[config.mk]
export PLATFORM = asap7
export DESIGN_NAME = cps2_sync_lock_ctrl
export DESIGN_NICKNAME = d
export VERILOG_FILES = /design/src/rtl/cps2_sync_lock_ctrl_pkg.sv /design/src/rtl/cps2_sync_lock_ctrl_sync_period_meter.sv /design/src/rtl/cps2_sync_lock_ctrl.sv
export SDC_FILE = /design/constraint.sdc
export NUM_CORES = 1
export LEC_CHECK = 0
export ABC_AREA = 1
export BUFFER_PORTS_ARGS = -buffer_cell BUFx2_ASAP7_75t_R
export CORE_MARGIN = 2
export CORE_UTILIZATION = 48
export CORNER = WC
export DETAILED_ROUTE_END_ITERATION = 12
export MAX_ROUTING_LAYER = M5
export PLACE_DENSITY_LB_ADDON = 0.2
export SKIP_LAST_GASP = 1
export SLEW_MARGIN = 20
export SYNTH_ARGS = -nofsm -noshare
export SYNTH_HDL_FRONTEND = slang
export SYNTH_SLANG_ARGS = --single-unit
export TNS_END_PERCENT = 30
[constraint.sdc]
# times in ps, capacitances in fF
create_clock -name PCLK_i -period 1494 [get_ports PCLK_i]
set_clock_uncertainty 5 [all_clocks]
set_input_delay 74.7 -clock PCLK_i [delete_from_list [all_inputs] [get_ports PCLK_i]]
set_output_delay 74.7 -clock PCLK_i [all_outputs]
set_load 5 [all_outputs]
[src/rtl/cps2_sync_lock_ctrl_pkg.sv]
// rtl/cps2_sync_lock_ctrl_pkg.sv - CPS2 timing constants and lock state encodings
package cps2_sync_lock_ctrl_pkg;

  localparam int H_TOTAL      = 512;
  localparam int V_TOTAL      = 262;
  localparam int PCLK_PER_PIX = 2;
  localparam int H_PERIOD_NOM = H_TOTAL * PCLK_PER_PIX;

  localparam int H_SAT = 2047;
  localparam int V_SAT = 1023;

  typedef enum logic [1:0] {
    ST_NOSIG   = 2'd0,
    ST_ACQUIRE = 2'd1,
    ST_LOCKED  = 2'd2,
    ST_HOLD    = 2'd3
  } lock_state_t;

  function automatic logic [7:0] sat_inc8(input logic [7:0] v);
    return (v == 8'hFF) ? v : v + 8'd1;
  endfunction

endpackage

[src/rtl/cps2_sync_lock_ctrl_sync_period_meter.sv]
// rtl/cps2_sync_lock_ctrl_sync_period_meter.sv - sync edge detect, line/frame measurement
module cps2_sync_lock_ctrl_sync_period_meter
  import cps2_sync_lock_ctrl_pkg::*;
#(
  parameter int H_PERIOD_EXP = H_PERIOD_NOM,
  parameter int H_TOL        = 4,
  parameter int V_TOTAL_EXP  = V_TOTAL
) (
  input  logic        clk,
  input  logic        rst_n,
  input  logic        hsync,
  input  logic        vsync,
  output logic [10:0] h_period,
  output logic [9:0]  v_lines,
  output logic        frame_bnd,
  output logic        frame_ok,
  output logic        timeout
);

  logic        hs_d1, hs_d2, vs_d1, vs_prev;
  logic [10:0] h_cnt;
  logic [9:0]  v_cnt;
  logic        frame_bad;
  logic        h_edge, v_fall, line_bad;
  logic [11:0] h_next;
  logic [10:0] h_meas;
  logic [10:0] v_next;
  logic [9:0]  v_meas;

  assign h_edge    = hs_d2 & ~hs_d1;
  assign v_fall    = vs_prev & ~vs_d1;
  assign frame_bnd = h_edge & v_fall;
  // An edge in the same cycle as saturation means the line did arrive in time.
  assign timeout   = (h_cnt == 11'(H_SAT)) & ~h_edge;

  // Saturating "+1" views of the counters and the tolerance window test.
  always_comb begin
    h_next   = {1'b0, h_cnt} + 12'd1;
    h_meas   = h_next[11] ? 11'(H_SAT) : h_next[10:0];
    v_next   = {1'b0, v_cnt} + 11'd1;
    v_meas   = v_next[10] ? 10'(V_SAT) : v_next[9:0];
    line_bad = (int'(h_next) > H_PERIOD_EXP + H_TOL) ||
               (int'(h_next) < H_PERIOD_EXP - H_TOL);
    frame_ok = (int'(v_next) == V_TOTAL_EXP) & ~frame_bad & ~line_bad;
  end

  // Sync input registers; VSYNC history only advances on HSYNC falling edges.
  always_ff @(posedge clk or negedge rst_n) begin
    if (!rst_n) begin
      hs_d1   <= 1'b1;
      hs_d2   <= 1'b1;
      vs_d1   <= 1'b1;
      vs_prev <= 1'b1;
    end else begin
      hs_d1 <= hsync;
      hs_d2 <= hs_d1;
      vs_d1 <= vsync;
      if (h_edge) vs_prev <= vs_d1;
    end
  end

  // Line/frame counters, captured measurements and the sticky bad-line flag.
  always_ff @(posedge clk or negedge rst_n) begin
    if (!rst_n) begin
      h_cnt     <= '0;
      v_cnt     <= '0;
      h_period  <= '0;
      v_lines   <= '0;
      frame_bad <= 1'b0;
    end else if (h_edge) begin
      h_cnt    <= '0;
      h_period <= h_meas;
      if (frame_bnd) begin
        v_cnt     <= '0;
        v_lines   <= v_meas;
        frame_bad <= 1'b0;
      end else begin
        v_cnt <= v_meas;
        if (line_bad) frame_bad <= 1'b1;
      end
    end else begin
      if (h_cnt != 11'(H_SAT)) h_cnt <= h_cnt + 11'd1;
      if (timeout) v_cnt <= '0;
    end
  end

endmodule

[src/rtl/cps2_sync_lock_ctrl.sv]
// rtl/cps2_sync_lock_ctrl.sv - CPS2 video timing lock supervisor with hysteresis
module cps2_sync_lock_ctrl
  import cps2_sync_lock_ctrl_pkg::*;
#(
  parameter int H_PERIOD_EXP  = H_PERIOD_NOM,
  parameter int H_TOL         = 4,
  parameter int V_TOTAL_EXP   = V_TOTAL,
  parameter int LOCK_FRAMES   = 4,
  parameter int UNLOCK_FRAMES = 2
) (
  input  logic        PCLK_i,
  input  logic        reset_n,
  input  logic        HSYNC_i,
  input  logic        VSYNC_i,
  output logic [10:0] h_period,
  output logic [9:0]  v_lines,
  output logic        frame_start,
  output logic [1:0]  state_o,
  output logic        locked,
  output logic        mute_o,
  output logic [7:0]  err_cnt
);

  localparam logic [3:0] LOCK_N   = 4'(LOCK_FRAMES);
  localparam logic [3:0] UNLOCK_N = 4'(UNLOCK_FRAMES);

  lock_state_t state, state_nxt;
  logic [3:0]  good_cnt, good_nxt, bad_cnt, bad_nxt;
  logic [7:0]  err_nxt;
  logic        frame_bnd, frame_ok, timeout;

  cps2_sync_lock_ctrl_sync_period_meter #(
    .H_PERIOD_EXP(H_PERIOD_EXP),
    .H_TOL       (H_TOL),
    .V_TOTAL_EXP (V_TOTAL_EXP)
  ) u_meter (
    .clk      (PCLK_i),
    .rst_n    (reset_n),
    .hsync    (HSYNC_i),
    .vsync    (VSYNC_i),
    .h_period (h_period),
    .v_lines  (v_lines),
    .frame_bnd(frame_bnd),
    .frame_ok (frame_ok),
    .timeout  (timeout)
  );

  assign state_o = state;
  assign locked  = (state == ST_LOCKED) || (state == ST_HOLD);

  // Lock FSM: timeout overrides everything, otherwise scored at frame boundaries.
  always_comb begin
    state_nxt = state;
    good_nxt  = good_cnt;
    bad_nxt   = bad_cnt;
    err_nxt   = err_cnt;
    if (timeout) begin
      state_nxt = ST_NOSIG;
      good_nxt  = '0;
      bad_nxt   = '0;
    end else if (frame_bnd) begin
      case (state)
        ST_NOSIG: begin
          // First frame after signal appears is partial, so it is not scored.
          state_nxt = ST_ACQUIRE;
          good_nxt  = '0;
          bad_nxt   = '0;
        end
        ST_ACQUIRE: begin
          if (!frame_ok) begin
            good_nxt = '0;
          end else if (good_cnt + 4'd1 == LOCK_N) begin
            state_nxt = ST_LOCKED;
            good_nxt  = '0;
            bad_nxt   = '0;
          end else begin
            good_nxt = good_cnt + 4'd1;
          end
        end
        ST_LOCKED: begin
          if (!frame_ok) begin
            err_nxt = sat_inc8(err_cnt);
            bad_nxt = 4'd1;
            if (UNLOCK_N == 4'd1) begin
              state_nxt = ST_ACQUIRE;
              good_nxt  = '0;
              bad_nxt   = '0;
            end else begin
              state_nxt = ST_HOLD;
            end
          end
        end
        ST_HOLD: begin
          if (frame_ok) begin
            state_nxt = ST_LOCKED;
            bad_nxt   = '0;
          end else begin
            err_nxt = sat_inc8(err_cnt);
            if (bad_cnt + 4'd1 == UNLOCK_N) begin
              state_nxt = ST_ACQUIRE;
              good_nxt  = '0;
              bad_nxt   = '0;
            end else begin
              bad_nxt = bad_cnt + 4'd1;
            end
          end
        end
        default: state_nxt = ST_NOSIG;
      endcase
    end
  end

  // State, hysteresis counters, error count, boundary pulse and muting register.
  always_ff @(posedge PCLK_i or negedge reset_n) begin
    if (!reset_n) begin
      state       <= ST_NOSIG;
      good_cnt    <= '0;
      bad_cnt     <= '0;
      err_cnt     <= '0;
      frame_start <= 1'b0;
      mute_o      <= 1'b1;
    end else begin
      state       <= state_nxt;
      good_cnt    <= good_nxt;
      bad_cnt     <= bad_nxt;
      err_cnt     <= err_nxt;
      frame_start <= frame_bnd;
      mute_o      <= ~locked;
    end
  end

endmodule

==> flow_summary.rst, run 1 <==
.. list-table::
   :header-rows: 1

   * - Metric
     - Value
   * - Status
     - finished clean
   * - VDD IR-drop max
     - 0.8738 mV
   * - Clock Tree Buf Depth
     - 2
   * - Adder and majority cell fraction of the synthesized area
     - 0
   * - Depth of the worst register-to-register path
     - 11
   * - Setup Buffers After CTS
     - 0
   * - Number of buffers inserted by hold repair at cts
     - 2
   * - Htree depth
     - 3
   * - Number of iterations in the first detailed-routing pass
     - 3
   * - Count of inserted antenna diode cells
     - 0
   * - Die Span Y
     - 15.14 um
   * - Power per unit of standard cell area
     - 1658 mW/mm2
   * - Clock network latency to the later pin of the worst-skew pair
     - 91 ps
   * - Routed length on M4
     - 71 um
   * - First DRT Iteration DRCs
     - 107
   * - Worst min-delay path category
     - in2async
   * - Layout filler cell count
     - 649
   * - Cell area after synthesis
     - 59.57 um2
   * - Number of global-route vias before repair
     - 3,599
   * - Cts bufs inserted
     - 9
   * - Post-layout nets
     - 550
   * - Worst setup slack before clock tree synthesis
     - 853.5 ps
   * - Critical path data required time
     - 1549 ps
   * - Sum of negative setup slack
     - 0 ps
   * - Post-synth top area share
     - 0.4263
   * - Crit path arrival time
     - 697 ps
   * - Total buffers and inverters traversed by the critical path
     - 1
   * - Critical-path cell with the highest stage delay
     - DFFASRHQNx1
   * - Area of the die
     - 229.2 um2
   * - Number of distinct library cells after synthesis
     - 35
   * - Detail Placement HPWL
     - 797 um
   * - First-pass GRT wire length
     - 1737 um
   * - Final clock period utilization by the worst path
     - 0.4296
   * - Placeable core region
     - 119.6 um2
   * - Total global-route track usage
     - 0.07463
   * - Cells along the critical path
     - NOR2x2 -> AND2x4 -> INVx3 -> OR4x2 -> AND2x4 -> AOI21x1 -> NOR2x2 -> NOR2x2 -> NAND2x2 -> NOR2x1 -> XOR2x1
   * - Number of gates resized after CTS
     - 0
   * - Async SR Flop Fraction
     - 1.000
   * - Worst slew pin tran
     - 205.0 ps
   * - Clock edge transition at the registers on the reported setup and hold paths
     - 33 ps
   * - Post-Syn Area per Cell
     - 0.1342 um2
   * - Element type at the critical path end
     - register
   * - Power Total
     - 0.1130 mW
   * - Normalized max-slew margin
     - 0.3593
   * - Share of the synthesized netlist area taken by xor and xnor gates
     - 0.04381
   * - Area share of and/or/nand/nor cells after synthesis
     - 0.2675
   * - Routed via count
     - 3,812
   * - CP max FO
     - 15
   * - Number of top-level pins
     - 38
   * - Final GP Congestion
     - 0.6414
   * - Clock tree from TritonCTS
     - done
   * - Cell types occupying the most area after synthesis
     - DFFASRHQNx1 43%, NOR2x1 8.4%, INVx1 6.4%
   * - Post-synthesis cell type with the largest combined area
     - DFFASRHQNx1
   * - Setup repair after global routing missed its margin
     - no
   * - Category of cells accounting for the largest share of critical-path delay
     - simple AND/OR/NAND/NOR gates
   * - Largest net degree at the start of global routing
     - 43
   * - Critical setup path kind
     - reg2reg
   * - Flop and latch count out of synthesis
     - 67
   * - Combinational family with the most area after synthesis
     - simple AND/OR/NAND/NOR gates
   * - Buffers added on ports
     - 37
   * - Per-cell routed wire length
     - 1.621 um
   * - Total congestion overflow after global routing
     - 0
   * - Sinks on Clock Net
     - 67
   * - Warnings from Yosys
     - 1
   * - Reg-to-Reg End
     - err_cnt[1]
   * - Effective utilization at floorplan
     - 0.4983
   * - Flop2flop setup slack
     - 852 ps
   * - Origin of the critical flop-to-flop path
     - u_meter.h_cnt[6]
   * - Commonest register cell after synthesis
     - DFFASRHQNx1
   * - Routed WL
     - 1021 um
   * - Via density
     - 6.051
   * - Area delta synth->final
     - 14.44%
   * - Clock root buffer master
     - BUFx4
   * - M3 Wirelength
     - 504 um
   * - Slew Limit Fails
     - 0
   * - Final Setup Violations
     - 0
   * - Achievable Freq
     - 1558 MHz
   * - Count of mapped cells out of synthesis
     - 444
   * - Antenna-violating nets left
     - 0
   * - Share of cells above drive strength 1
     - 0.2109
   * - Remaining routing DRC violations
     - 0
   * - Final Hold Viols
     - 0
   * - Most frequent cell on the critical path
     - NOR2x2
   * - Largest stage delay on the critical path
     - 135 ps
   * - Max-cap violation count
     - 0
   * - Slack of the critical path
     - 852.2 ps
   * - Routed length on M2
     - 419 um
   * - Min Tclk post-route
     - 641.8 ps
   * - Total number of placement rows
     - 40
   * - Leakage dissipation
     - 692.5 nW
   * - Sequential-to-total area share from yosys stat
     - 0.4263
   * - Type of element launching the critical path
     - register
   * - Floorplan die width
     - 15.14 um
   * - Fraction of the mapped netlist area in compound gates
     - 0.1669
## per-layer routing
layer  share of wire  track usage  up-vias
M6                 0            -        0
M5             0.024      0.01667        0
M4             0.070      0.02025       33
M7                 0            -        -
M3              0.49       0.1131      134
M2              0.41       0.1294     2129
M1                 -            -     1516
## stage by stage
stage | utilization | hold WS [ps] | area, um2 | std cells
after global routing | 0.5702 | 5.056 | 68.18 | 630
after detailed placement | 0.5543 | 70.27 | 66.27 | 611
after floorplan | - | 26.86 | 62.46 | 510
after CTS | 0.5690 | 0.5907 | 68.03 | 628
final | 0.5702 | 5.333 | 68.18 | 630
after global placement | 0.5543 | 68.90 | 66.27 | 611
## Yosys cell counts (6+ instances only)
| library cell | n |
|---|---|
| AO32x1 | 7 |
| BUFx2 | 19 |
| INVx1 | 87 |
| AND2x2 | 11 |
| OA21x2 | 6 |
| AO21x1 | 32 |
| OAI21x1 | 29 |
| AND3x1 | 13 |
| NOR2x2 | 9 |
| DFFASRHQNx1 | 67 |
| XOR2x2 | 11 |
| NOR3x1 | 7 |
| NOR2x1 | 57 |
| AOI21x1 | 14 |
| NAND3x1 | 8 |
| NAND2x1 | 29 |
## worst max-delay path by stage
stage | depth (start not counted) | end | start | slack, ps
after CTS | 11 | err_cnt[1] | u_meter.h_cnt[6] | 849
final | 11 | err_cnt[1] | u_meter.h_cnt[6] | 852
after floorplan | 12 | err_cnt[1] | u_meter.h_cnt[4] | 894
after global routing | 14 | state_o[0] | u_meter.v_cnt[0] | 817
after detailed placement | 11 | err_cnt[1] | u_meter.h_cnt[6] | 853
after global placement | 11 | err_cnt[1] | u_meter.h_cnt[6] | 861
## worst register-to-register path, delay by kind of cell, from the launching register on
kind	cells	stage delay, ps
xor gates and xnor gates	1	35
buffers and inverters	1	12
DFF	1	135
and+or+nand+nor	8	374
AOI/OAI and AO/OA	1	51
## state kept, by name (all words and copies together), names as in the netlist
register           cells
u_meter.h_cnt         11
u_meter.h_period      11
u_meter.v_cnt         10
u_meter.v_lines       10
err_cnt                8
bad_cnt                4
good_cnt               4
state_o                2
frame_start            1
mute_o                 1
u_meter.frame_bad      1
u_meter.hs_d1          1
u_meter.hs_d2          1
u_meter.vs_d1          1
u_meter.vs_prev        1
## power breakdown
part / internal, mW / switching, mW
Combinational: 0.0155 / 0.0268
Clock: 0.0146 / 0.0140
Sequential: 0.0361 / 0.00534
## cells in the final DEF (no fill, tap or decap), types with 3 or more instances in the layout
cell type,instances
INVx1,87
DFFASRHQNx1,67
TIEHIx1,67
NOR2x1,57
BUFx2,47
AO21x1,32
NAND2x1,29
OAI21x1,29
AOI21x1,14
AND3x1,13
XOR2x2,11
AND2x2,11
NOR2x2,9
BUFx4,9
NAND3x1,8
NOR3x1,7
AO32x1,7
OA21x2,6
INVx2,4
NAND2x2,4
OR3x1,4
AND4x1,4
XOR2x1,3
## final cells by class
type                    instances  area, um2  area share
clock buffers                  14      1.545     0.02267
clock inverters                 1    0.07290    0.001069
flip-flops and latches         67      25.40      0.3725
multi-input cells             264      28.49      0.4179
tie cells                      67      2.931     0.04299
repair buffers                 45      3.295     0.04833
inverters                      92      4.112     0.06031
well taps                      80      2.333     0.03422
## cell families after synthesis
family                    after synthesis
AOI/OAI and AO/OA                      93
xor gates and xnor gates               16
buffers and inverters                 112
DFF                                    67
other                                   1
and+or+nand+nor                       155
(Power assumes the default switching activity.)
==> inputs of run 2 (changes only) <==
clock period = 604 ps   (was 1494 ps; I/O delays follow)
==> flow_summary.rst, run 2 (synthesized netlist as in run 1, its figures left out) <==
.. list-table::
   :header-rows: 1

   * - Metric
     - Value
   * - Status
     - finished clean
   * - Area delta synth->final
     - 19.63%
   * - Number of iterations in the first detailed-routing pass
     - 3 (unchanged)
   * - Slew Limit Fails
     - 0 (unchanged)
   * - Leakage dissipation
     - 752.0 nW (+8.6%)
   * - Critical setup path kind
     - reg2reg
   * - Pint
     - 0.1762 mW (+170%)
   * - Area of the die
     - 229.2 um2 (unchanged)
   * - Number of top-level pins
     - 38 (unchanged)
   * - Worst setup slack before clock tree synthesis
     - 8.673 ps (-844.8 ps)
   * - Reg power frac
     - 0.344 (-0.024)
   * - VDD IR-drop max
     - 2.929 mV (+240%)
   * - Area occupied by registers
     - 25.40 um2 (unchanged)
   * - Final GP Congestion
     - 0.6112 (-4.7%)
   * - Placed instance count
     - 630 (+3.1%)
   * - Htree depth
     - 3 (unchanged)
   * - Achievable Freq
     - 1703 MHz (+9.3%)
   * - Post-layout nets
     - 585 (+6.4%)
   * - Buffers added on ports
     - 37 (unchanged)
   * - Final clock period utilization by the worst path
     - 0.9721 (+0.5425)
   * - CP max FO
     - 6 (-9)
   * - Most frequent cells in the layout
     - 86 x INVx1, 79 x BUFx2, 67 x DFFASRHQNx1, 67 x TIEHIx1, 57 x NOR2x1
   * - Element type at the critical path end
     - register
   * - Clock Tree Buf Depth
     - 2 (unchanged)
   * - Sinks on Clock Net
     - 67 (unchanged)
   * - Routed WL
     - 1143 um (+12%)
   * - Detail Placement HPWL
     - 852.4 um (+7.0%)
   * - Floorplan die width
     - 15.14 um (unchanged)
   * - Normalized max-slew margin
     - 0.3152 (-0.04414)
   * - Number of global-route vias before repair
     - 3,821 (+6.2%)
   * - Slack of the critical path
     - 16.87 ps (-835.3 ps)
   * - Per-cell routed wire length
     - 1.716 um (+5.9%)
   * - Routed via count
     - 4,018 (+5.4%)
   * - Clock root buffer master
     - BUFx4
   * - Clock network latency to the later pin of the worst-skew pair
     - 91 ps (about the same)
   * - Net switching share of the total power
     - 0.4031 (-0.005664)
   * - First-pass GRT wire length
     - 1867 um (+7.5%)
   * - Largest registers in the final layout
     - u_meter.h_cnt x11, u_meter.h_period x11
   * - Type of element launching the critical path
     - register
   * - Area of the multi-input gates
     - 28.68 um2 (+0.67%)
   * - Crit path arrival time
     - 644 ps (-53 ps)
   * - Power share of the clock group
     - 0.273 (+0.020)
   * - Critical path data required time
     - 661 ps (-889 ps)
   * - Effective utilization at floorplan
     - 0.4983 (unchanged)
   * - Switching power
     - 0.1195 mW (+160%)
   * - Clock tree from TritonCTS
     - done
   * - Final Hold Viols
     - 0 (unchanged)
   * - Final Setup Violations
     - 0 (unchanged)
   * - Cts bufs inserted
     - 9 (unchanged)
   * - Via density
     - 6.033 (-0.29%)
   * - Placeable core region
     - 119.6 um2 (unchanged)
   * - Min Tclk post-route
     - 587.1 ps (-54.67 ps)
   * - First DRT Iteration DRCs
     - 114 (+6.5%)
   * - Die Span Y
     - 15.14 um (unchanged)
   * - Remaining routing DRC violations
     - 0 (unchanged)
   * - Largest net degree at the start of global routing
     - 33 (-23%)
   * - Total number of placement rows
     - 40 (unchanged)
   * - Total global-route track usage
     - 0.08155 (+0.006921)
   * - Antenna-violating nets left
     - 0 (unchanged)
   * - Non-Filler Instances
     - 666 (+5.7%)
   * - Total congestion overflow after global routing
     - 0 (unchanged)
   * - Clock edge transition at the registers on the reported setup and hold paths
     - 34 ps (about the same)
   * - Share of cells above drive strength 1
     - 0.2645 (+0.05360)
   * - Fin Hold WS
     - 8.222 ps (+2.889 ps)
   * - Max-cap violation count
     - 0 (unchanged)
   * - Power per unit of standard cell area
     - 4160 mW/mm2 (+150%)
   * - Worst min-delay path category
     - in2reg
   * - Worst slew pin tran
     - 219.1 ps (+14.12 ps)
   * - Leading cell type in the layout, fill and taps excluded
     - INVx1
   * - Combinational share of power
     - 0.382 (+0.003)
   * - Count of inserted antenna diode cells
     - 0 (unchanged)
   * - Layout filler cell count
     - 676 (+4.2%)
==> run 2: layout make-up <==
cell class                 instances  share of cell area
multi-input combinational        264              0.4024
sequential                        67              0.3564
timing repair buffer              80             0.08224
inverter                          92             0.05790
tie                               67             0.04112
tap                               80             0.03273
clock buffer                      14             0.02496
clock inverter                     2            0.002250
==> run 2: path summary, 6_finish.rpt <==
check                                  from       endpoint  slack [ps]  cells after the start
setup / recovery           u_meter.v_cnt[0]     state_o[0]          17                     13
hold / removal                      HSYNC_i  u_meter.hs_d1           8                      4
setup reg to reg           u_meter.v_cnt[0]     state_o[0]          17                     13
hold reg to reg               u_meter.hs_d1  u_meter.hs_d2          68                      1
max in group asynchronous           reset_n    good_cnt[1]         463                      5
min in group asynchronous           reset_n  u_meter.vs_d1          40                      5
==> run 2: metal layers <==
layer | vias up | routed length (um) | global-route usage
M7 | - | 0 | -
M6 | 0 | 0 | -
M5 | 0 | 41 | 0.02071
M4 | 36 | 91 | 0.01785
M3 | 161 | 574 | 0.1254
M2 | 2235 | 435 | 0.1410
M1 | 1586 | - | -
==> run 2: repair_timing <==
action	CTS	global route
hold buffers	11	0
endpoints found under the hold margin	39	0
endpoints found under the setup margin	0	14
resized for setup	0	3
setup buffers	0	9
==> run 2: power groups by stage <==
stage | sequential [mW] | clock (mW) | combinational (mW)
2_1_floorplan | 0.102 | 0 | 0.0898
3_3_place_gp | 0.104 | 0 | 0.109
3_5_place_dp | 0.104 | 0 | 0.110
4_1_cts | 0.102 | 0.0821 | 0.111
5_1_grt | 0.103 | 0.0852 | 0.120
6_report | 0.102 | 0.0810 | 0.113
==> run 2: metrics by stage <==
step | setup TNS [ps] | total power [mW] | area, um2 | util
after floorplan | 0 | 0.1914 | 62.46 | -
final | 0 | 0.2965 | 71.27 | 0.5961
after global routing | -9.630 | 0.3078 | 71.27 | 0.5961
after global placement | 0 | 0.2125 | 67.65 | 0.5659
after CTS | 0 | 0.2951 | 70.39 | 0.5888
after detailed placement | 0 | 0.2134 | 67.65 | 0.5659
==> run 2: worst max-delay path: stages (launching register included) <==
cell and delay (ps):
DFFASRHQNx1 115, NOR3x1 54, NAND3x2 46, NOR2x2 37
NAND2x1 51, NAND3x1 32, INVx1 25, NAND3x1 24
NOR2x2 28, BUFx3 32, AOI21x1 18, NOR2x2 36
NAND2x1 29, OAI21x1 22
==> inputs of run 3 (changes only) <==
PLACE_DENSITY = 0.68   (was default)
PLACE_DENSITY_LB_ADDON = default   (was 0.2)
==> flow_summary.rst, run 3 (synthesized netlist as in run 1, its figures left out) <==
.. list-table::
   :header-rows: 1

   * - Metric
     - Value
   * - Buffers added on ports
     - 37 (unchanged)
   * - Total global-route track usage
     - 0.07611 (-0.005435)
   * - Routed via count
     - 3,965 (-1.3%)
   * - Origin of the critical flop-to-flop path
     - u_meter.h_cnt[7]
   * - Max-cap violation count
     - 0 (unchanged)
   * - Number of iterations in the first detailed-routing pass
     - 4 (+1)
   * - Area occupied by registers
     - 25.40 um2 (unchanged)
   * - Routed length on M2
     - 413 um (-5.1%)
   * - Remaining routing DRC violations
     - 0 (unchanged)
   * - Final clock period utilization by the worst path
     - 0.9669 (-0.005119)
   * - Clock network latency to the later pin of the worst-skew pair
     - 91 ps (about the same)
   * - Antenna-violating nets left
     - 0 (unchanged)
   * - Status
     - finished clean
   * - Capturing element of the worst setup path
     - good_cnt[3]
   * - Total buffers and inverters traversed by the critical path
     - 4 (+2)
   * - Per-cell routed wire length
     - 1.605 um (-6.5%)
   * - Htree depth
     - 3 (unchanged)
   * - M3 Wirelength
     - 540 um (-5.9%)
   * - First-pass GRT wire length
     - 1773 um (-5.0%)
   * - Final Setup Violations
     - 0 (unchanged)
   * - Clock edge transition at the registers on the reported setup and hold paths
     - 33 ps (about the same)
   * - Routed length on M4
     - 79 um (-13%)
   * - Placed instance count
     - 628 (-0.32%)
   * - Critical-path cell with the highest stage delay
     - DFFASRHQNx1
   * - Area of the die
     - 229.2 um2 (unchanged)
   * - Final Hold Viols
     - 0 (unchanged)
   * - Most frequent cell on the critical path
     - OAI21x1
   * - Die Span Y
     - 15.14 um (unchanged)
   * - Layout filler cell count
     - 662 (-2.1%)
   * - Launch point of the critical path
     - u_meter.h_cnt[7]
   * - Worst slew pin tran
     - 148.3 ps (-70.80 ps)
   * - Largest net degree at the start of global routing
     - 41 (+24%)
   * - Leading cell type in the layout, fill and taps excluded
     - INVx1
   * - Stages on worst setup path
     - 12 (-1)
   * - First DRT Iteration DRCs
     - 97 (-15%)
   * - Detail Placement HPWL
     - 825.7 um (-3.1%)
   * - Area delta synth->final
     - 18.72%
   * - Total number of placement rows
     - 40 (unchanged)
   * - Slew Limit Fails
     - 0 (unchanged)
   * - Cts bufs inserted
     - 9 (unchanged)
   * - Area of the multi-input gates
     - 28.55 um2 (-0.46%)
   * - Final GP Congestion
     - 0.6384 (+4.5%)
   * - Worst min-delay path category
     - in2reg
   * - Sinks on Clock Net
     - 67 (unchanged)
   * - Most frequent cells in the layout
     - 87 x INVx1, 76 x BUFx2, 67 x DFFASRHQNx1, 67 x TIEHIx1, 57 x NOR2x1
   * - Depth of the worst register-to-register path
     - 12 (-1)
   * - Power Total
     - 0.2856 mW (-3.7%)
   * - Critical setup path kind
     - reg2reg
   * - Normalized max-slew margin
     - 0.5364 (+0.2212)
   * - Effective utilization at floorplan
     - 0.4983 (unchanged)
   * - Number of top-level pins
     - 38 (unchanged)
   * - Min Tclk post-route
     - 584.0 ps (-3.092 ps)
   * - Post-layout nets
     - 582 (-0.51%)
   * - Final std cell area, no fill
     - 70.73 um2 (-0.76%)
   * - Count of inserted antenna diode cells
     - 0 (unchanged)
   * - Achievable Freq
     - 1712 MHz (+0.53%)
   * - Clock Tree Buf Depth
     - 2 (unchanged)
   * - Total congestion overflow after global routing
     - 0 (unchanged)
   * - Category of cells accounting for the largest share of critical-path delay
     - simple AND/OR/NAND/NOR gates
   * - Post-DP Area
     - 67.51 um2 (-0.22%)
   * - Critical path data required time
     - 683 ps (+22 ps)
   * - CP max FO
     - 8 (+2)
   * - Non-Filler Instances
     - 663 (-0.45%)
   * - Clock tree from TritonCTS
     - done
   * - Reg-to-Reg End
     - good_cnt[3]
   * - Largest registers in the final layout
     - u_meter.h_cnt x11, u_meter.h_period x11
   * - Placeable core region
     - 119.6 um2 (unchanged)
   * - Share of cells above drive strength 1
     - 0.2573 (-0.007215)
   * - Power per unit of standard cell area
     - 4037 mW/mm2 (-3.0%)
   * - Crit path arrival time
     - 663 ps (+19 ps)
   * - Sum of negative setup slack
     - 0 ps (unchanged)
   * - Clock root buffer master
     - BUFx4
   * - Leakage dissipation
     - 740.2 nW (-1.6%)
   * - Type of element launching the critical path
     - register
   * - Via density
     - 5.980 (-0.87%)
   * - Flop2flop setup slack
     - 20 ps (+3 ps)
   * - Element type at the critical path end
     - register
   * - Floorplan die width
     - 15.14 um (unchanged)
   * - Largest stage delay on the critical path
     - 116 ps (about the same)
   * - Cells along the critical path
     - NOR2x2 -> AND2x4 -> INVx3 -> OR4x2 -> BUFx2 -> NAND2x1 -> AND2x2 -> INVx1 -> NOR3x1 -> INVx2 -> OAI21x1 -> OAI21x1
   * - Setup repair after global routing missed its margin
     - yes
   * - Routed WL
     - 1064 um (-6.9%)
   * - Number of global-route vias before repair
     - 3,777 (-1.2%)
   * - VDD IR-drop max
     - 2.656 mV (-9.3%)
[run 3: repair_timing]
item | in CTS | in global routing
setup buffers | 0 | 8
endpoints found under the hold margin | 44 | 0
hold buffers | 11 | 0
setup endpoints to repair | 0 | 16
[run 3: how the worst min path moves through the flow]
stage	start	endpoint	cells after the start	slack, ps
floorplan	reset_n	mute_o	0	-18
global placement	VSYNC_i	u_meter.vs_d1	1	32
detailed placement	VSYNC_i	u_meter.vs_d1	1	32
CTS	VSYNC_i	u_meter.vs_d1	4	7
global route	VSYNC_i	u_meter.vs_d1	4	3
finish	VSYNC_i	u_meter.vs_d1	4	10
[run 3: report_power, final]
group | internal [mW] | switching, mW
combinational | 0.0428 | 0.0687
clock | 0.0350 | 0.0368
sequential | 0.0892 | 0.0123
total | 0.167 | 0.118
[run 3: worst min-delay path, delay by kind of cell]
family / cells / cell delay (ps)
buf+inv: 4 / 102
[run 3: routing by layer]
layer | share of wire | track usage
M2 | 0.39 | 0.1299
M3 | 0.51 | 0.1187
M4 | 0.074 | 0.01562
M5 | 0.029 | 0.02000
M6 | 0 | -
M7 | 0 | -
[run 3: cell type report]
cell class                 count  area share
clock buffer                  13     0.02041
inverter                      92     0.05813
sequential                    67      0.3591
multi-input combinational    264      0.4036
clock inverter                 3    0.003504
timing repair buffer          77     0.08081
tap                           80     0.03298
tie                           67     0.04143
[run 3: through the flow]
stage	util	hold slack, ps	setup slack [ps]
CTS	0.5861	6.571	7.584
detailed placement	0.5646	32.13	11.68
global route	0.5916	3.184	-1.493
floorplan	-	-17.64	4.382
global placement	0.5646	31.98	16.86
finish	0.5916	9.853	19.96
